This design was run with a modified .lib file in place of the original IHP SG13G2 PDK's. Gate delays, capacitances and power were changed (see the excerpt below), so these are not the results of the original IHP SG13G2. The PDK's .lef, .gds and wire RC files are unchanged.

File: src/rtl/result_pack_pkg.sv
// Shared types and widths for the result pack stage and its FIFO.
package result_pack_pkg;

   localparam int WORD_W = 16;
   localparam int BEAT_W = 2 * WORD_W;

   typedef enum logic [1:0] {
      PK_IDLE = 2'd0,
      PK_HALF = 2'd1,
      PK_FULL = 2'd2
   } pack_state_e;

   // Even parity of one result word.
   function automatic logic word_par(input logic [WORD_W-1:0] w);
      return ^w;
   endfunction

endpackage

File: src/rtl/result_fifo.sv
// Circular word buffer with occupancy count; pushes to a full buffer and pops
// from an empty one are ignored.
module result_fifo #(
   parameter int DEPTH = 4,
   parameter int W     = 16
) (
   input  logic                     clk,
   input  logic                     rst,
   input  logic                     push,
   input  logic [W-1:0]             wr_data,
   input  logic                     pop,
   output logic [W-1:0]             rd_data,
   output logic                     full,
   output logic                     empty,
   output logic [$clog2(DEPTH):0]   level
);

   localparam int AW = $clog2(DEPTH);
   localparam logic [AW:0]   DEPTH_C = (AW+1)'(DEPTH);
   localparam logic [AW:0]   CNT_ONE = (AW+1)'(1);
   localparam logic [AW-1:0] PTR_ONE = AW'(1);

   logic [W-1:0]  mem [DEPTH];
   logic [AW-1:0] wr_ptr;
   logic [AW-1:0] rd_ptr;
   logic [AW:0]   count;
   logic          push_ok;
   logic          pop_ok;

   assign full    = (count == DEPTH_C);
   assign empty   = (count == '0);
   assign level   = count;
   assign rd_data = mem[rd_ptr];
   assign push_ok = push && !full;
   assign pop_ok  = pop && !empty;

   always_ff @(posedge clk) begin
      if (push_ok)
         mem[wr_ptr] <= wr_data;
   end

   // Pointers are AW bits wide, so wrap modulo DEPTH falls out naturally.
   always_ff @(posedge clk or posedge rst) begin
      if (rst) begin
         wr_ptr <= '0;
         rd_ptr <= '0;
         count  <= '0;
      end else begin
         if (push_ok)
            wr_ptr <= wr_ptr + PTR_ONE;
         if (pop_ok)
            rd_ptr <= rd_ptr + PTR_ONE;
         case ({push_ok, pop_ok})
            2'b10:   count <= count + CNT_ONE;
            2'b01:   count <= count - CNT_ONE;
            default: count <= count;
         endcase
      end
   end

endmodule

File: src/rtl/result_pack_stage.sv
// Buffers 16-bit result words and packs pairs into 32-bit valid/ready beats;
// flush drains an odd word as a zero-padded last beat. RESULT_PACK_PARITY_EN adds out_par.
//
// state   | meaning
// PK_IDLE | no half word held; next FIFO word becomes lo
// PK_HALF | lo held; waiting for hi word or pending flush
// PK_FULL | beat presented on out_*; waiting for out_ready
module result_pack_stage
   import result_pack_pkg::*;
#(
   parameter int DEPTH = 4,
   parameter int W     = WORD_W
) (
   input  logic                     clk,
   input  logic                     rst,
   input  logic                     in_valid,
   output logic                     in_ready,
   input  logic [W-1:0]             in_data,
   input  logic                     flush,
   output logic                     out_valid,
   input  logic                     out_ready,
   output logic [2*W-1:0]           out_data,
   output logic                     out_last,
   output logic [$clog2(DEPTH):0]   level
`ifdef RESULT_PACK_PARITY_EN
   ,
   output logic [1:0]               out_par
`endif
);

   pack_state_e state;
   logic [W-1:0] lo;
   logic [W-1:0] fifo_rd_data;
   logic         fifo_full;
   logic         fifo_empty;
   logic         fifo_push;
   logic         fifo_pop;
   logic         flush_pend;

   // Acceptance depends only on registered occupancy, never on out_ready.
   assign in_ready  = !rst && !fifo_full;
   assign fifo_push = in_valid && in_ready;
   assign fifo_pop  = !fifo_empty && ((state == PK_IDLE) || (state == PK_HALF));

   result_fifo #(
      .DEPTH (DEPTH),
      .W     (W)
   ) u_fifo (
      .clk     (clk),
      .rst     (rst),
      .push    (fifo_push),
      .wr_data (in_data),
      .pop     (fifo_pop),
      .rd_data (fifo_rd_data),
      .full    (fifo_full),
      .empty   (fifo_empty),
      .level   (level)
   );

   always_ff @(posedge clk or posedge rst) begin
      if (rst) begin
         state      <= PK_IDLE;
         lo         <= '0;
         out_valid  <= 1'b0;
         out_data   <= '0;
         out_last   <= 1'b0;
         flush_pend <= 1'b0;
`ifdef RESULT_PACK_PARITY_EN
         out_par    <= 2'b00;
`endif
      end else begin
         // Later clears in the case below take precedence over a same-cycle flush.
         if (flush)
            flush_pend <= 1'b1;
         case (state)
            PK_IDLE: begin
               if (!fifo_empty) begin
                  lo    <= fifo_rd_data;
                  state <= PK_HALF;
               end else if (flush_pend) begin
                  flush_pend <= 1'b0;
               end
            end
            PK_HALF: begin
               if (!fifo_empty) begin
                  out_data  <= {fifo_rd_data, lo};
                  out_last  <= 1'b0;
                  out_valid <= 1'b1;
`ifdef RESULT_PACK_PARITY_EN
                  out_par   <= {^fifo_rd_data, ^lo};
`endif
                  state     <= PK_FULL;
               end else if (flush_pend) begin
                  out_data   <= {{W{1'b0}}, lo};
                  out_last   <= 1'b1;
                  out_valid  <= 1'b1;
                  flush_pend <= 1'b0;
`ifdef RESULT_PACK_PARITY_EN
                  out_par    <= {1'b0, ^lo};
`endif
                  state      <= PK_FULL;
               end
            end
            PK_FULL: begin
               if (out_ready) begin
                  out_valid <= 1'b0;
                  state     <= PK_IDLE;
               end
            end
            default: state <= PK_IDLE;
         endcase
      end
   end

endmodule

File: config.mk
export PLATFORM = ihp-sg13g2
export DESIGN_NAME = result_pack_stage
export DESIGN_NICKNAME = d
export VERILOG_FILES = /design/src/rtl/result_pack_pkg.sv /design/src/rtl/result_fifo.sv /design/src/rtl/result_pack_stage.sv
export SDC_FILE = /design/constraint.sdc
export NUM_CORES = 1
export LEC_CHECK = 0
export ABC_AREA = 1
export BUFFER_PORTS_ARGS = -buffer_cell sg13g2_buf_2
export CAP_MARGIN = 20
export CORE_UTILIZATION = 62
export CTS_CLUSTER_DIAMETER = 50
export DETAILED_ROUTE_END_ITERATION = 7
export LIB_FILES = /design/modified/sg13g2_stdcell_typ_1p20V_25C.lib
export PLACE_DENSITY = 0.86
export SLEW_MARGIN = 20
export SYNTH_ARGS = -nofsm -noshare
export SYNTH_HDL_FRONTEND = slang
export SYNTH_SLANG_ARGS = --single-unit
File: constraint.sdc
create_clock -name clk -period 2.4 [get_ports clk]
set_input_delay 0.48 -clock clk [delete_from_list [all_inputs] [get_ports clk]]
set_output_delay 0.48 -clock clk [all_outputs]
set_load 0.03 [all_outputs]
File: ihp-sg13g2_excerpts/config.mk
# From ihp-sg13g2/config.mk (excerpt)
# The design's config.mk overrides what is set with ?=.
export DONT_USE_CELLS += \
sg13g2_lgcp_1 \
sg13g2_sighold \
sg13g2_slgcp_1 \
sg13g2_dfrbp_2
export IO_PLACER_V ?= Metal2
export IO_PLACER_H ?= Metal3
export MIN_ROUTING_LAYER    ?= Metal2
export MAX_ROUTING_LAYER    ?= Metal5
File: ihp-sg13g2_excerpts/tech.lef
# From ihp-sg13g2/lef/sg13g2_tech.lef (excerpt)
LAYER Metal2
  TYPE ROUTING ;
  DIRECTION VERTICAL ;
  PITCH 0.48 ;
  WIDTH 0.20 ;
END Metal2
LAYER Metal3
  TYPE ROUTING ;
  DIRECTION HORIZONTAL ;
  PITCH 0.42 ;
  WIDTH 0.20 ;
END Metal3
LAYER Metal4
  TYPE ROUTING ;
  DIRECTION VERTICAL ;
  PITCH 0.48 ;
  WIDTH 0.20 ;
END Metal4
LAYER Metal5
  TYPE ROUTING ;
  DIRECTION HORIZONTAL ;
  PITCH 0.42 ;
  WIDTH 0.20 ;
END Metal5
# From ihp-sg13g2/lef/sg13g2_stdcell.lef (excerpt)
SITE CoreSite
  CLASS CORE ;
  SIZE 0.48 BY 3.78 ;
END CoreSite
File: ihp-sg13g2_excerpts/setRC.tcl
# From ihp-sg13g2/setRC.tcl (excerpt)
# Resistance in kohm and capacitance in pF, per um of wire. Final timing uses extracted values instead.
set_layer_rc -layer Metal2 -resistance 2.53519E-03 -capacitance 1.69121E-04
set_layer_rc -layer Metal3 -resistance 1.54329E-03 -capacitance 1.82832E-04
set_layer_rc -layer Metal4 -resistance 6.31424E-04 -capacitance 1.66454E-04
set_layer_rc -layer Metal5 -resistance 6.84051E-04 -capacitance 8.57431E-05
set_wire_rc -signal -resistance 2.07259E-03 -capacitance 1.73072E-04
set_wire_rc -clock -resistance 2.48603E-03 -capacitance 1.44812E-04
File: ihp-sg13g2_excerpts/modified/cells.lib
/* modified .lib (not the original values) */
/* Excerpt of the modified library that the flow read. Cells: for some kinds of gate, the type with
   the most instances after synthesis of run 1. Some cells of the worst setup path after synthesis
   of run 1 are included. Some of that path's arcs have their delay table, with only the index
   points near the path's slews and loads. Further tables are examples, with their first few index
   points only. Everything else is left out. */
/* /design/modified/sg13g2_stdcell_typ_1p20V_25C.lib (modified) */
library (sg13g2_stdcell_typ_1p20V_25C) {
  delay_model : table_lookup;
  capacitive_load_unit (1,pf);
  leakage_power_unit : "1pW";
  time_unit : "1ns";
  voltage_unit : "1V";
  input_threshold_pct_fall : 50;
  input_threshold_pct_rise : 50;
  nom_voltage : 1.2;
  output_threshold_pct_fall : 50;
  output_threshold_pct_rise : 50;
  slew_lower_threshold_pct_fall : 20;
  slew_lower_threshold_pct_rise : 20;
  slew_upper_threshold_pct_fall : 80;
  slew_upper_threshold_pct_rise : 80;
  power_lut_template (POWER_7x7ds1) {
    variable_1 : input_transition_time;
    variable_2 : total_output_net_capacitance;
  }
  lu_table_template (TIMING_DELAY_7x7ds1) {
    variable_1 : input_net_transition;
    variable_2 : total_output_net_capacitance;
  }
  power_lut_template (passive_POWER_7x1ds1) {
    variable_1 : input_transition_time;
  }
  cell (sg13g2_a21oi_1) {
    area : 9.072;
    cell_leakage_power : 100.74;
    pin (Y) {
      direction : "output";
      function : "!((A1*A2)+B1)";
      timing () {
        related_pin : "A1";
        timing_sense : negative_unate;
        timing_type : combinational;
        cell_rise (TIMING_DELAY_7x7ds1) {
          index_1 ("0.0186, 0.0966");
          index_2 ("0.001, 0.0234, 0.039");
          values ( \
            "0.0464411, 0.176916, 0.266049", \
            "0.0719213, 0.20905, 0.298603" \
          );
        }
      }
      internal_power () {
        related_pin : "B1";
        rise_power (POWER_7x7ds1) {
          index_1 ("0.0186, 0.0966, 0.174");
          index_2 ("0.001, 0.0234, 0.039");
          values ( \
            "0.00110239, 0.00132234, 0.00130205", \
            "0.00107317, 0.00120001, 0.00122361", \
            "0.00114887, 0.00116237, 0.00119162" \
          );
        }
      }
    }
    pin (A1) {
      direction : "input";
      capacitance : 0.0030742;
      rise_capacitance : 0.00304564;
      fall_capacitance : 0.00310276;
    }
    pin (A2) {
      direction : "input";
      capacitance : 0.00311048;
      rise_capacitance : 0.00315774;
      fall_capacitance : 0.00306322;
    }
    pin (B1) {
      direction : "input";
      capacitance : 0.00293586;
      rise_capacitance : 0.00300778;
      fall_capacitance : 0.00286395;
    }
  }
  cell (sg13g2_buf_16) {
    area : 45.36;
    pin (X) {
      direction : "output";
      function : "A";
      timing () {
        related_pin : "A";
        timing_sense : positive_unate;
        timing_type : combinational;
        cell_fall (TIMING_DELAY_7x7ds1) {
          index_1 ("0.0186, 0.0966, 0.174");
          index_2 ("0.001, 0.3744");
          values ( \
            "0.0896345, 0.183975", \
            "0.142223, 0.238401", \
            "0.177139, 0.276217" \
          );
        }
      }
    }
    pin (A) {
      direction : "input";
      capacitance : 0.0143219;
      rise_capacitance : 0.0145621;
      fall_capacitance : 0.0140818;
    }
  }
  cell (sg13g2_buf_8) {
    area : 23.5872;
    cell_leakage_power : 387.906;
    pin (X) {
      direction : "output";
      function : "A";
    }
    pin (A) {
      direction : "input";
      capacitance : 0.00719526;
      rise_capacitance : 0.00731543;
      fall_capacitance : 0.00707508;
    }
  }
  cell (sg13g2_dfrbpq_1) {
    area : 48.9888;
    cell_leakage_power : 347.151;
    pin (Q) {
      direction : "output";
      function : "IQ";
      timing () {
        related_pin : "CLK";
        timing_sense : non_unate;
        timing_type : rising_edge;
        cell_rise (TIMING_DELAY_7x7ds1) {
          index_1 ("0.0186, 0.0966, 0.174");
          index_2 ("0.001, 0.0234");
          values ( \
            "0.176633, 0.250358", \
            "0.219088, 0.293463", \
            "0.248094, 0.322332" \
          );
        }
      }
    }
    pin (CLK) {
      direction : "input";
      capacitance : 0.00185569;
      rise_capacitance : 0.00198946;
      fall_capacitance : 0.00169961;
      internal_power () {
        rise_power (passive_POWER_7x1ds1) {
          index_1 ("0.0186, 0.0966");
          values ( \
            "0.0055234, 0.00533025" \
          );
        }
      }
    }
    pin (D) {
      direction : "input";
      capacitance : 0.000951145;
      rise_capacitance : 0.000944385;
      fall_capacitance : 0.000957912;
    }
    pin (RESET_B) {
      direction : "input";
      capacitance : 0.00340806;
      rise_capacitance : 0.00341472;
      fall_capacitance : 0.00340251;
    }
    ff (IQ,IQN) {
      clear : "RESET_B'";
      clocked_on : "CLK";
      next_state : "D";
    }
  }
  cell (sg13g2_inv_1) {
    area : 5.4432;
    cell_leakage_power : 52.2927;
    pin (Y) {
      direction : "output";
      function : "!(A)";
    }
    pin (A) {
      direction : "input";
      capacitance : 0.00200722;
      rise_capacitance : 0.00204344;
      fall_capacitance : 0.001971;
    }
  }
  cell (sg13g2_inv_8) {
    area : 18.144;
    pin (Y) {
      direction : "output";
      function : "!(A)";
      timing () {
        related_pin : "A";
        timing_sense : negative_unate;
        timing_type : combinational;
        cell_fall (TIMING_DELAY_7x7ds1) {
          index_1 ("0.0186, 0.0966, 0.174");
          index_2 ("0.001, 0.1872");
          values ( \
            "0.0133872, 0.0607441", \
            "0.0261112, 0.0990242", \
            "0.0325245, 0.127539" \
          );
        }
      }
    }
    pin (A) {
      direction : "input";
      capacitance : 0.0157155;
      rise_capacitance : 0.0159965;
      fall_capacitance : 0.0154345;
    }
  }
  cell (sg13g2_mux2_1) {
    area : 18.144;
    cell_leakage_power : 137.95;
    pin (X) {
      direction : "output";
      function : "(!S*A0)+(S*A1)";
      timing () {
        related_pin : "A0";
        timing_sense : positive_unate;
        timing_type : combinational;
        cell_rise (TIMING_DELAY_7x7ds1) {
          index_1 ("0.0186, 0.0966");
          index_2 ("0.001, 0.0234, 0.039");
          values ( \
            "0.0738744, 0.139909, 0.181417", \
            "0.107082, 0.173428, 0.215026" \
          );
        }
      }
    }
    pin (A0) {
      direction : "input";
      capacitance : 0.00225225;
      rise_capacitance : 0.00228664;
      fall_capacitance : 0.00221784;
    }
    pin (A1) {
      direction : "input";
      capacitance : 0.00233653;
      rise_capacitance : 0.00237079;
      fall_capacitance : 0.00230228;
    }
    pin (S) {
      direction : "input";
      capacitance : 0.00409075;
      rise_capacitance : 0.00412824;
      fall_capacitance : 0.00405326;
    }
  }
  cell (sg13g2_nand2_1) {
    area : 7.2576;
    cell_leakage_power : 43.8726;
    pin (Y) {
      direction : "output";
      function : "!(A*B)";
    }
    pin (A) {
      direction : "input";
      capacitance : 0.00291479;
      rise_capacitance : 0.00295692;
      fall_capacitance : 0.00287266;
    }
    pin (B) {
      direction : "input";
      capacitance : 0.0030079;
      rise_capacitance : 0.00312699;
      fall_capacitance : 0.0028888;
    }
  }
  cell (sg13g2_nand2_2) {
    area : 10.8864;
    pin (Y) {
      direction : "output";
      function : "!(A*B)";
      timing () {
        related_pin : "A";
        timing_sense : negative_unate;
        timing_type : combinational;
        cell_fall (TIMING_DELAY_7x7ds1) {
          index_1 ("0.0186, 0.0966, 0.174");
          index_2 ("0.001, 0.0468, 0.078");
          values ( \
            "0.0305349, 0.141336, 0.214484", \
            "0.0535306, 0.186874, 0.26091", \
            "0.0665053, 0.226427, 0.305006" \
          );
        }
      }
    }
    pin (A) {
      direction : "input";
      capacitance : 0.00564754;
      rise_capacitance : 0.00574106;
      fall_capacitance : 0.00555402;
    }
    pin (B) {
      direction : "input";
      capacitance : 0.00577026;
      rise_capacitance : 0.00601183;
      fall_capacitance : 0.00552869;
    }
  }
  cell (sg13g2_nor2_1) {
    area : 7.2576;
    cell_leakage_power : 55.5587;
    pin (Y) {
      direction : "output";
      function : "!(A+B)";
      internal_power () {
        related_pin : "B";
        rise_power (POWER_7x7ds1) {
          index_1 ("0.0186, 0.0966, 0.174");
          index_2 ("0.001, 0.0234, 0.039");
          values ( \
            "0.00163174, 0.00193694, 0.00193878", \
            "0.00157081, 0.00175191, 0.00177786", \
            "0.00168337, 0.00173576, 0.00174966" \
          );
        }
      }
    }
    pin (A) {
      direction : "input";
      capacitance : 0.00218929;
      rise_capacitance : 0.00216877;
      fall_capacitance : 0.00220981;
    }
    pin (B) {
      direction : "input";
      capacitance : 0.00210172;
      rise_capacitance : 0.00215479;
      fall_capacitance : 0.00204864;
    }
  }
  cell (sg13g2_nor2_2) {
    area : 10.8864;
    pin (Y) {
      direction : "output";
      function : "!(A+B)";
      timing () {
        related_pin : "B";
        timing_sense : negative_unate;
        timing_type : combinational;
        cell_fall (TIMING_DELAY_7x7ds1) {
          index_1 ("0.0186, 0.0966, 0.174");
          index_2 ("0.001, 0.0234");
          values ( \
            "0.0171887, 0.041421", \
            "0.033611, 0.0757333", \
            "0.0422662, 0.0981917" \
          );
        }
      }
    }
    pin (A) {
      direction : "input";
      capacitance : 0.00417839;
      rise_capacitance : 0.00414547;
      fall_capacitance : 0.00421131;
    }
    pin (B) {
      direction : "input";
      capacitance : 0.00403511;
      rise_capacitance : 0.00414081;
      fall_capacitance : 0.00392941;
    }
  }
  cell (sg13g2_nor3_2) {
    area : 16.3296;
    pin (Y) {
      direction : "output";
      function : "!(A+B+C)";
      timing () {
        related_pin : "B";
        timing_sense : negative_unate;
        timing_type : combinational;
        cell_rise (TIMING_DELAY_7x7ds1) {
          index_1 ("0.0186, 0.0966");
          index_2 ("0.001, 0.0468");
          values ( \
            "0.0562868, 0.234374", \
            "0.0776419, 0.259685" \
          );
        }
      }
    }
    pin (A) {
      direction : "input";
      capacitance : 0.00414698;
      rise_capacitance : 0.00409962;
      fall_capacitance : 0.00419434;
    }
    pin (B) {
      direction : "input";
      capacitance : 0.0041413;
      rise_capacitance : 0.00414011;
      fall_capacitance : 0.00414248;
    }
    pin (C) {
      direction : "input";
      capacitance : 0.00401173;
      rise_capacitance : 0.00413507;
      fall_capacitance : 0.00388839;
    }
  }
  cell (sg13g2_o21ai_1) {
    area : 9.072;
    cell_leakage_power : 64.5864;
    pin (Y) {
      direction : "output";
      function : "!((A1+A2)*B1)";
      timing () {
        related_pin : "A1";
        timing_sense : negative_unate;
        timing_type : combinational;
        cell_rise (TIMING_DELAY_7x7ds1) {
          index_1 ("0.0186, 0.0966, 0.174");
          index_2 ("0.001, 0.0234");
          values ( \
            "0.0561469, 0.187847", \
            "0.0800926, 0.215067", \
            "0.0956626, 0.238363" \
          );
        }
      }
    }
    pin (A1) {
      direction : "input";
      capacitance : 0.00306811;
      rise_capacitance : 0.0031524;
      fall_capacitance : 0.00298382;
    }
    pin (A2) {
      direction : "input";
      capacitance : 0.00303995;
      rise_capacitance : 0.00321006;
      fall_capacitance : 0.00286983;
    }
    pin (B1) {
      direction : "input";
      capacitance : 0.00292076;
      rise_capacitance : 0.00300265;
      fall_capacitance : 0.00283887;
    }
  }
  cell (sg13g2_tiehi) {
    area : 7.2576;
    cell_leakage_power : 58.6468;
    pin (L_HI) {
      direction : "output";
      function : "1";
    }
  }
  cell (sg13g2_xnor2_1) {
    area : 14.5152;
    cell_leakage_power : 210.348;
    pin (Y) {
      direction : "output";
      function : "!(A^B)";
      timing () {
        related_pin : "A";
        timing_sense : non_unate;
        timing_type : combinational;
        cell_rise (TIMING_DELAY_7x7ds1) {
          index_1 ("0.0186, 0.0966, 0.174");
          index_2 ("0.001, 0.0234, 0.039");
          values ( \
            "0.0435169, 0.149132, 0.221078", \
            "0.0655502, 0.174866, 0.247103", \
            "0.0792378, 0.197094, 0.269954" \
          );
        }
      }
    }
    pin (A) {
      direction : "input";
      capacitance : 0.0037666;
      rise_capacitance : 0.00378884;
      fall_capacitance : 0.00374436;
    }
    pin (B) {
      direction : "input";
      capacitance : 0.00340917;
      rise_capacitance : 0.00342344;
      fall_capacitance : 0.0033949;
    }
  }
}
The following results are with the modified .lib, not the original.
### The excerpt's cells in the synthesized netlist of run 1

Cells by type
* nor2_1: count 165, area 1197.5 um^2
* dfrbpq_1: count 124, area 6074.6 um^2
* inv_1: count 79, area 430.0 um^2
* a21oi_1: count 66, area 598.8 um^2
* nor2_2: count 45, area 489.9 um^2
* o21ai_1: count 33, area 299.4 um^2
* nand2_1: count 18, area 130.6 um^2
* mux2_1: count 16, area 290.3 um^2
* buf_8: count 15, area 353.8 um^2
* xnor2_1: count 7, area 101.6 um^2
* buf_16: count 6, area 272.2 um^2
* nor3_2: count 3, area 49.0 um^2
* inv_8: count 2, area 36.3 um^2
* nand2_2: count 2, area 21.8 um^2
* tiehi: count 1, area 7.3 um^2
* other types (10): count 41, area 377.4 um^2
* all cells: count 623, area 10730.3 um^2

### Worst setup path after synthesis of run 1, arc by arc

OpenSTA, ideal clock, no wires.

* kind: input port to flip-flop
* input arrival: 0.4800 ns

Arc by arc
* inv_1: pins A -> Y, edge in and out rise -> fall, slew at the input 0.0000 ns, load capacitance 0.0063 pF, arc delay 0.0218 ns, arrival at the output 0.5018 ns
* nor3_2: pins B -> Y, edge in and out fall -> rise, slew at the input 0.0186 ns, load capacitance 0.0073 pF, arc delay 0.0808 ns, arrival at the output 0.5827 ns
* buf_8: pins A -> X, edge in and out rise -> rise, slew at the input 0.0757 ns, load capacitance 0.0267 pF, arc delay 0.1331 ns, arrival at the output 0.7158 ns
* nand2_2: pins A -> Y, edge in and out rise -> fall, slew at the input 0.0416 ns, load capacitance 0.0112 pF, arc delay 0.0636 ns, arrival at the output 0.7794 ns
* nor2_2: pins B -> Y, edge in and out fall -> rise, slew at the input 0.0567 ns, load capacitance 0.0073 pF, arc delay 0.0541 ns, arrival at the output 0.8335 ns
* buf_8: pins A -> X, edge in and out rise -> rise, slew at the input 0.0475 ns, load capacitance 0.0435 pF, arc delay 0.1229 ns, arrival at the output 0.9564 ns
* inv_8: pins A -> Y, edge in and out rise -> fall, slew at the input 0.0512 ns, load capacitance 0.0264 pF, arc delay 0.0266 ns, arrival at the output 0.9830 ns
* buf_16: pins A -> X, edge in and out fall -> fall, slew at the input 0.0183 ns, load capacitance 0.0393 pF, arc delay 0.0991 ns, arrival at the output 1.0821 ns
* nor2_2: pins B -> Y, edge in and out fall -> rise, slew at the input 0.0331 ns, load capacitance 0.0041 pF, arc delay 0.0390 ns, arrival at the output 1.1211 ns
* nor2_2: pins B -> Y, edge in and out rise -> fall, slew at the input 0.0330 ns, load capacitance 0.0010 pF, arc delay 0.0202 ns, arrival at the output 1.1413 ns

* arrival time: 1.1413 ns
* data required time: 2.2685 ns
* setup slack: 1.1272 ns

The following results are with the modified .lib, not the original.
==> results of run 1 <==
-- cells in the mapped netlist, drive strengths merged --
cell    count  area [um^2]
inv        86          506
a21o        1         12.7
nand2      20          152
nor3       22          221
mux2       16          290
o21ai      33          299
a22oi       1         10.8
dfrbpq    124         6070
nor2      210         1690
xnor2       7          102
tiehi       1         7.26
a21oi      66          599
nor4        1         10.9
buf        33          733
nand3       1         9.07
xor2        1         14.5
-- worst paths after layout --
check                                 start           endpoint  slack (ns)  cells past startpoint
setup / recovery            u_fifo.level[2]           in_ready        0.73                      4
hold / removal                    out_ready           state[1]        0.07                      2
setup reg to reg            u_fifo.level[0]  u_fifo.mem[1][11]        0.86                      8
hold reg to reg            u_fifo.mem[0][2]   u_fifo.mem[0][2]        0.30                      2
max in group asynchronous               rst       out_data[15]        1.45                      5
min in group asynchronous               rst        out_data[5]        0.41                      3
-- metal layers --
metal | routed length [um] | up-vias
Metal4 | 702 | 7
Metal3 | 7910 | 108
Metal1 | - | 2365
Metal5 | 62 | -
Metal2 | 9610 | 2044
-- flip-flops by register name (all words and copies together), names as in the netlist --
register and flops:
flush_pend 1, lo 16, out_data 32, out_last 1, out_valid 1, state 2, u_fifo.level 3, u_fifo.mem 64
u_fifo.rd_ptr 2, u_fifo.wr_ptr 2
-- report_power, final --
part / internal [uW] / switching (uW)
Clock: 499 / 484
Sequential: 2090 / 342
Combinational: 616 / 1360
-- layout make-up --
cell class / count / area share, %
multi-input cells: 379 / 27.8
inverters: 86 / 4.13
flip-flops and latches: 124 / 49.6
repair buffers: 113 / 7.55
tie cells: 64 / 3.79
clock buffers: 49 / 6.99
clock inverters: 4 / 0.178
-- worst reg2reg max path: cells and delay by family (launching register included) --
family	cells	stage delay (ns)
buf+inv	2	0.46
simple gates	6	0.67
flops	1	0.27
-- kinds of logic after synthesis --
| kind of cell | count (synthesis) | share of synthesized area, % |
|---|---|---|
| multiplexers | 16 | 2.71 |
| AND/OR/NAND/NOR | 254 | 19.4 |
| AO/OA/AOI/OAI | 101 | 8.59 |
| buffers and inverters | 119 | 11.5 |
| flip-flops | 124 | 56.6 |
| other | 1 | 0.0676 |
| XOR/XNOR | 8 | 1.08 |
-- through the flow --
stage          utilization, %  hold slack [ns]  power, uW  setup WS [ns]
2_1_floorplan               -            0.277       3810           1.09
3_3_place_gp             67.6            0.287       4220          0.681
3_5_place_dp             67.6            0.294       4350          0.607
4_1_cts                  72.8           0.0422       5400          0.708
5_1_grt                  72.8          0.00768       5870          0.622
6_report                 72.8           0.0674       5390          0.734
==> flow_summary_export.csv, run 1 <==
group,metric,value,unit
routing,postRouteWirelength,18300,um
cells_and_area,antennaDiodeCount,0,
sta,rsz_0062_raised_after_global_routing,"no",
routing,postRouteAntennaNets,0,
synthesis,synthCells,623,
grt,grt_util_metal3,14.3,%
floorplan,tapCellCount,0,
floorplan,top_level_ports,59,
synthesis,yosysUniqueCellTypes,25,
routing,detailroute.via_count,4524,
cells_and_area,drive_above_1_share,20.0,%
placement,place_area,11400,um^2
sta,worst_rel_slew_slack,88.8,%
cts,cts_htree_levels,5,
cells_and_area,final_design_area_excluding_fillers,12300,um^2
grt,grt_max_degree,17,
cells_and_area,final_net_count,838,
grt,grt_antenna_before_repair,0,
grt,groute.layer.metal4.usage,0.344,%
critical_path,type_of_origin_of_the_critical_path,"flop",
routing,route.detailed.wl_per_inst,22.3,um
cts,clockBufferDepth,3,
routing,first_iter_violations,293,
sta,setup_total_negative_slack,0,ns
cells_and_area,instances_no_fill,819,
sta,timing.final.max_slew_violations,0,
critical_path,critical_path.top_delay_family,"flip-flops",
synthesis,synth.ff_latch_count,124,
cells_and_area,filler_cell_count,739,
sta,timing.fmax,600,MHz
sta,pins_over_their_fanout_limit,1,
sta,worst_clk_skew,0.0110,ns
critical_path,critical_path_required,1.92,ns
grt,grt_pass1_wl,29700,um
critical_path,crit_buf_inv,2,
synthesis,sequential_share_of_the_synthesized_area,56.6,%
floorplan,core_area,16800,um^2
cells_and_area,footprint_of_the_multi_input_gates,3410,um^2
power,power-per-cell-area,440,nW/um^2
critical_path,worst_path_largest_cell_delay,0.27,ns
run_status,violations,"fanout limit",
sta,layout_min_cycle_time,1.67,ns
routing,detail_route.drc_violations,0,
job,timing.max_cap.violations,0,
cells_and_area,register_area,6070,um^2
grt,global_route.usage.metal2,23.4,%
grt,grt_most_used_layer,"Metal2",
sta,timing.final.hold_violations,0,
critical_path,crit_arrival,1.19,ns
cells_and_area,leading_cell_type_in_the_layout_fill_and_taps_excluded,"nor2_1",
grt,grt_util_all_layers,9.23,%
cts,ctsResizeCount,0,
routing,drt-vias-per-instance,5.52,
cts,ctsRootBufferMaster,"buf_4",
grt,globalRouteOverflowTotal,0,
floorplan,die_height,167,um
synthesis,post_synthesis_instance_area,10700,um^2
synthesis,ys_warn_count,1,
critical_path,worstSetupEndpointType,"output pin",
floorplan,die_area,27700,um^2
placement,gp_congestion,0.493,
cts,clkTransAtPathRegs,0.05,ns
sta,final-setup-viol-count,0,
grt,number_of_global_route_vias_before_repair,4658,
cts,cts_inserted_buffers,49,
cts,worstSkewPairLatency,0.60,ns
worst_hold_path,holdCritPathClass,"in -> reg",
cts,cts_hold_buffers,0,
floorplan,rows,34,
sta,timing.final.crit_share,69.4,%
cells_and_area,area_delta_synth_final,14.2,%
placement,hpwl,13400,um
placement,placedCellCount,766,
run_status,status,"complete, but fails checks",
floorplan,die_x,167,um
critical_path,worstSetupPathType,"reg -> out",
cts,cts_post_setup_buffers_inserted,0,
critical_path,highest_delay_cell_along_the_critical_path,"dfrbpq_1",
routing,drt_pre_antenna_iters,4,
cells_and_area,commonest_non_fill_non_tap_cells_in_the_layout,"165 x nor2_1, 124 x dfrbpq_1, 83 x inv_1, 66 x a21oi_1, 64 x tiehi",
sta,tightest_slew,0.281,ns
critical_path,crit_path_cell_trace,"inv_2 > nor3_2 > nor2_1 > buf_2",
critical_path,crit_fanout,5,
floorplan,initial_utilization,63.7,%
cts,clkSinkCount,124,
power,p_leak,0.315,uW
placement,numPortBuffers,58,
synthesis,synth.avg_cell_area,17.2,um^2
power,peakVddDrop,3860,uV
cts,cts_tree,"built",
(Power assumes the default switching activity.)
==> run 2: changes to the inputs <==
- CORE_UTILIZATION: 62 -> 59
- PLACE_DENSITY: 0.86 -> 0.82
- clock period: 2.4 -> 1.59 ns (I/O delays scaled with it)
The following results are with the modified .lib, not the original.
==> flow_summary_export.csv, run 2 (same netlist as run 1, synthesis figures left out) <==
group,metric,value,unit
placement,hpwl,14000,um
sta,final-setup-viol-count,0,
critical_path,crit_fanout,4,
grt,number_of_global_route_vias_before_repair,4755,
floorplan,initial_utilization,60.3,%
cts,cts_tree,"built",
power,power-per-cell-area,647,nW/um^2
run_status,status,"complete, but fails checks",
floorplan,tapCellCount,0,
sta,rsz_0062_raised_after_global_routing,"no",
floorplan,rows,35,
sta,timing.final.hold_violations,0,
critical_path,highest_delay_cell_along_the_critical_path,"dlygate4sd3_1",
routing,first_iter_violations,239,
cells_and_area,largest_registers,"u_fifo.mem (64), out_data (32), lo (16)",
floorplan,top_level_ports,59,
power,peakVddDrop,7660,uV
cells_and_area,regMostFlops,"u_fifo.mem",
sta,timing.final.max_slew_violations,0,
worst_hold_path,holdCritPathClass,"reg -> reg",
floorplan,die_area,28900,um^2
cells_and_area,leading_cell_type_in_the_layout_fill_and_taps_excluded,"nor2_1",
grt,grt_antenna_before_repair,0,
critical_path,worst_path_largest_cell_delay,0.52,ns
sta,timing.fmax,647,MHz
sta,pins_over_their_fanout_limit,1,
routing,drt-vias-per-instance,5.42,
cells_and_area,drive_above_1_share,20.2,%
cells_and_area,largest_reg_flops,64,
critical_path,critical_path_required,1.27,ns
floorplan,die_height,170,um
grt,globalRouteOverflowTotal,0,
sta,timing.final.crit_share,97.2,%
critical_path,worstSetupPathType,"in -> out",
sta,worst_rel_slew_slack,88.9,%
placement,gp_congestion,0.457,
sta,fin_hold_ws,0.307,ns
cts,clkTransAtPathRegs,0.04,ns
sta,setup_total_negative_slack,0,ns
routing,postRouteWirelength,18700,um
routing,route.detailed.wl_per_inst,22.2,um
cts,cts_inserted_buffers,49,
cts,worstSkewPairLatency,0.60,ns
cts,clockBufferDepth,3,
critical_path,worstSetupEndpointType,"output pin",
cts,ctsRootBufferMaster,"buf_4",
cells_and_area,filler_cell_count,773,
run_status,violations,"fanout limit",
sta,tightest_slew,0.278,ns
critical_path,crit_arrival,1.23,ns
routing,postRouteAntennaNets,0,
placement,numPortBuffers,58,
floorplan,core_area,17800,um^2
power,p_leak,0.359,uW
grt,grt_util_all_layers,9.25,%
job,timing.max_cap.violations,0,
critical_path,crit_path_cell_trace,"dlygate4sd3_1 > buf_2 > nor2_1 > buf_4",
cells_and_area,area_delta_synth_final,17.9,%
grt,grt_max_degree,17,
cells_and_area,antennaDiodeCount,0,
routing,detailroute.via_count,4578,
critical_path,type_of_origin_of_the_critical_path,"input port",
sta,layout_min_cycle_time,1.55,ns
cts,cts_htree_levels,5,
grt,grt_pass1_wl,30700,um
cells_and_area,commonest_non_fill_non_tap_cells_in_the_layout,"165 x nor2_1, 122 x dfrbpq_1, 83 x inv_1, 66 x a21oi_1, 64 x tiehi",
routing,drt_pre_antenna_iters,4,
floorplan,die_x,170,um
cts,cts_post_setup_buffers_inserted,0,
cells_and_area,final_net_count,864,
cts,clkSinkCount,124,
sta,worst_clk_skew,0.00963,ns
routing,detail_route.drc_violations,0,
==> run 2: cell types whose count changed in the layout (fill, tap and decap cells not counted) <==
cell	change
dfrbpq_1	-2
buf_2	+4
dfrbpq_2	+2
dlygate4sd3_1	+21
buf_4	+1
==> run 2: routing by layer <==
layer	vias up	routed length [um]	GRT usage, %
Metal1	2413	-	-
Metal5	-	4	0
Metal2	2061	10400	24.4
Metal3	102	7800	13.7
Metal4	2	530	0.0633
==> run 2: area by class of cell <==
| class | count | area [um^2] | share of cell area [%] |
|---|---|---|---|
| inverters | 86 | 506 | 4.00 |
| repair buffers | 139 | 1320 | 10.4 |
| flip-flops and latches | 124 | 6080 | 48.0 |
| tie cells | 64 | 464 | 3.67 |
| clock buffers | 49 | 856 | 6.77 |
| multi-input cells | 379 | 3410 | 26.9 |
| clock inverters | 4 | 21.8 | 0.172 |
==> run 2: critical path: cells and delay by family <==
kind	cells	cell delay [ns]
buffers and inverters	3	0.84
AND/OR/NAND/NOR	1	0.07
==> run 2: report_power, final <==
group	internal (uW)	switching [uW]	total, uW
clock	754	758	1510
combinational	956	2060	3010
sequential	3150	505	3660
total	4860	3320	8180
==> run 2: metrics by stage <==
| stage | utilization, % | setup WS, ns | area [um^2] | cells | total power [uW] |
|---|---|---|---|---|---|
| 2_1_floorplan | - | 0.434 | 11200 | 686 | 5750 |
| 4_1_cts | 71.1 | 0.0691 | 12600 | 845 | 8190 |
| 3_5_place_dp | 64.3 | 0.124 | 11400 | 771 | 6640 |
| 3_3_place_gp | 64.3 | 0.201 | 11400 | 771 | 6400 |
| 5_1_grt | 71.2 | 0.00182 | 12700 | 845 | 8930 |
| 6_report | 71.2 | 0.0438 | 12700 | 845 | 8180 |
==> run 2: path summary, 6_finish.rpt <==
path	from	to	slack, ns	cells after the start
max in group asynchronous	rst	out_data[10]	0.40	5
max reg2reg	u_fifo.level[1]	u_fifo.wr_ptr[0]	0.21	4
min	u_fifo.mem[0][14]	u_fifo.mem[0][14]	0.31	2
min reg2reg	u_fifo.mem[0][14]	u_fifo.mem[0][14]	0.31	2
max	rst	in_ready	0.04	4
min in group asynchronous	rst	u_fifo.level[1]	0.64	3
==> run 2: what timing repair did <==
action / CTS / global route
gates resized for setup: 0 / 3
hold buffers: 21 / 0
hold endpoints to repair: 68 / 0
setup endpoints to repair: 0 / 1
==> run 3: changes to the inputs <==
- ABC_AREA: 1 -> default
- CORE_UTILIZATION: 59 -> 58
- SKIP_CTS_REPAIR_TIMING: default -> 1
The following results are with the modified .lib, not the original.
==> flow_summary_export.csv, run 3 <==
group,metric,value,unit
run_status,status,"complete, but fails checks",
run_status,violations,"fanout limit",
sta,timing.final.hold_violations,0,
cts,cts_htree_levels,5,
cells_and_area,final_net_count,592,
synthesis,post_synthesis_instance_area,9890,um^2
floorplan,initial_utilization,59.2,%
synthesis,sequential_share_of_the_synthesized_area,61.4,%
cells_and_area,largest_registers,"u_fifo.mem (64), out_data (32), lo (16)",
sta,timing.final.crit_share,94.4,%
placement,hpwl,10900,um
power,p_leak,0.338,uW
critical_path,highest_delay_cell_along_the_critical_path,"dfrbpq_2",
routing,detail_route.drc_violations,0,
sta,layout_min_cycle_time,1.50,ns
placement,numPortBuffers,58,
critical_path,crit_path_cell_trace,"buf_8 > buf_2",
placement,pre_cts_ws,0.0723,ns
synthesis,primary_ff_master_synth,"dfrbpq_1",
routing,detailroute.via_count,3245,
critical_path,critical_path_cell_count,2,
grt,grt_pass1_wl,23500,um
critical_path,worst_path_largest_cell_delay,0.27,ns
cells_and_area,regMostFlops,"u_fifo.mem",
cts,clkSinkCount,124,
cells_and_area,area_delta_synth_final,20.2,%
critical_path,critical_path.top_delay_family,"buffers and inverters",
routing,drt-vias-per-instance,5.66,
synthesis,synthCells,370,
floorplan,tapCellCount,0,
worst_hold_path,holdCritPathClass,"in -> reg",
grt,grt_util_all_layers,7.51,%
critical_path,type_of_origin_of_the_critical_path,"flop",
synthesis,yosys-top-cells-count,"124 x dfrbpq_1, 96 x mux2_1, 21 x inv_1",
cells_and_area,commonest_non_fill_non_tap_cells_in_the_layout,"121 x dfrbpq_1, 96 x mux2_1, 71 x buf_2, 64 x tiehi, 33 x buf_4",
grt,globalRouteOverflowTotal,0,
synthesis,synth-simple-area-share,4.36,%
critical_path,critical_path_required,1.27,ns
synthesis,netlist.area_leader.share,61.4,%
synthesis,synth_largest_area_cell,"dfrbpq_1",
cts,worstSkewPairLatency,0.60,ns
routing,first_iter_violations,172,
synthesis,synth_most_common_cell,"dfrbpq_1",
cells_and_area,antennaDiodeCount,0,
critical_path,crit_fanout,7,
critical_path,crit_arrival,1.18,ns
grt,number_of_global_route_vias_before_repair,3521,
sta,worst_rel_slew_slack,82.0,%
routing,route.detailed.wl_per_inst,26.1,um
grt,grt_max_degree,17,
sta,rsz_0062_raised_after_global_routing,"no",
critical_path,worstSetupEndpointType,"output pin",
critical_path,worstRegToRegCells,5,
floorplan,die_x,166,um
synthesis,synthXorXnorAreaFrac,0.734,%
cells_and_area,largest_reg_flops,64,
placement,gp_congestion,0.483,
power,peakVddDrop,4500,uV
floorplan,die_height,166,um
cells_and_area,drive_above_1_share,23.2,%
routing,drt_pre_antenna_iters,4,
cts,clkTransAtPathRegs,0.05,ns
critical_path,r2r_slack,0.27,ns
synthesis,yosysUniqueCellTypes,32,
sta,tightest_slew,0.450,ns
power,power-per-cell-area,671,nW/um^2
placement,place_area,10600,um^2
critical_path,crit_buf_inv,2,
floorplan,top_level_ports,59,
synthesis,synth_area_leaders,"dfrbpq_1 61%, mux2_1 18%, mux4_1 6.2%",
cells_and_area,final_design_area_excluding_fillers,11900,um^2
critical_path,worstSetupPathType,"reg -> out",
cts,clockBufferDepth,3,
grt,grt_antenna_before_repair,0,
sta,timing.final.max_slew_violations,0,
floorplan,die_area,27400,um^2
synthesis,synth.mux.area_fraction,23.8,%
synthesis,synth_compound_gate_area_share,3.19,%
cts,cts_tree,"built",
floorplan,rows,34,
sta,fin_hold_ws,0.0551,ns
cells_and_area,leading_cell_type_in_the_layout_fill_and_taps_excluded,"dfrbpq_1",
sta,final-setup-viol-count,0,
cells_and_area,final_core_utilization,71.1,%
sta,worst_clk_skew,0.00770,ns
floorplan,core_area,16700,um^2
routing,postRouteWirelength,15000,um
sta,pins_over_their_fanout_limit,1,
sta,final.setup.worst_slack,0.0892,ns
synthesis,dominant_combinational_cell_family_by_area_after_synthesis,"multiplexers",
worst_hold_path,hold_path_depth,3,
sta,timing.fmax,666,MHz
job,timing.max_cap.violations,0,
synthesis,synth.avg_cell_area,26.7,um^2
cts,cts_inserted_buffers,49,
routing,postRouteAntennaNets,0,
synthesis,synth.ff_latch_count,124,
synthesis,ys_warn_count,1,
cts,ctsRootBufferMaster,"buf_4",
## run 3: cell types whose count changed after synthesis, sizes merged, moves of 14 or more
cell / delta
nor2: -203
o21ai: -14
mux2: +80
nor3: -18
a21oi: -56
inv: -65
mux4: +16
## run 3: worst paths after layout
check / to / start
worst min register to register: out_data[31] / out_data[31]
worst max-delay path: level[1] / u_fifo.level[1]
worst max register to register: u_fifo.mem[1][9] / u_fifo.level[1]
worst min-delay path: u_fifo.level[0] / rst
max in group asynchronous: out_data[4] / rst
min in group asynchronous: state[1] / rst
## run 3: kinds of logic after synthesis
logic type,Yosys count
other cells,1
xor+xnor,5
simple gates,48
compound gates,32
flops,124
buf+inv,48
mux,112
## run 3: where the power goes
part	internal, uW	total [uW]	switching [uW]
Sequential	3150	3660	513
Combinational	1470	2820	1360
Clock	754	1490	733
Total	5370	7980	2600
## run 3: final cells by class
cell class,instances,area [um^2]
clock inverter,4,21.8
fill,688,4830
sequential,124,6080
inverter,21,114
timing repair buffer,114,1180
clock buffer,49,856
tie,64,464
multi-input combinational,197,3180
## run 3: routing by layer
layer   share of wire (%)  vias to the layer above  track usage (%)  wire [um]
Metal5                  0                        -                0          0
Metal4                1.2                        0                0        178
Metal3                 43                       38             11.4       6500
Metal2                 55                     1455             19.5       8300
Metal1                  -                     1752                -          -
## run 3: worst reg2reg max path, stage by stage (launching register included)
cell and delay (ns):
dfrbpq_2 0.27, nor2_2 0.07, a21oi_2 0.16, nand3b_1 0.20, buf_1 0.31, mux2_1 0.19
## run 3: metrics by stage
step | power, uW | cells | TNS, ns
3_3_place_gp | 6370 | 501 | 0
2_1_floorplan | 5820 | 433 | 0
3_5_place_dp | 6490 | 501 | 0
6_report | 7980 | 573 | 0
5_1_grt | 8560 | 573 | 0
4_1_cts | 8000 | 554 | -0.219
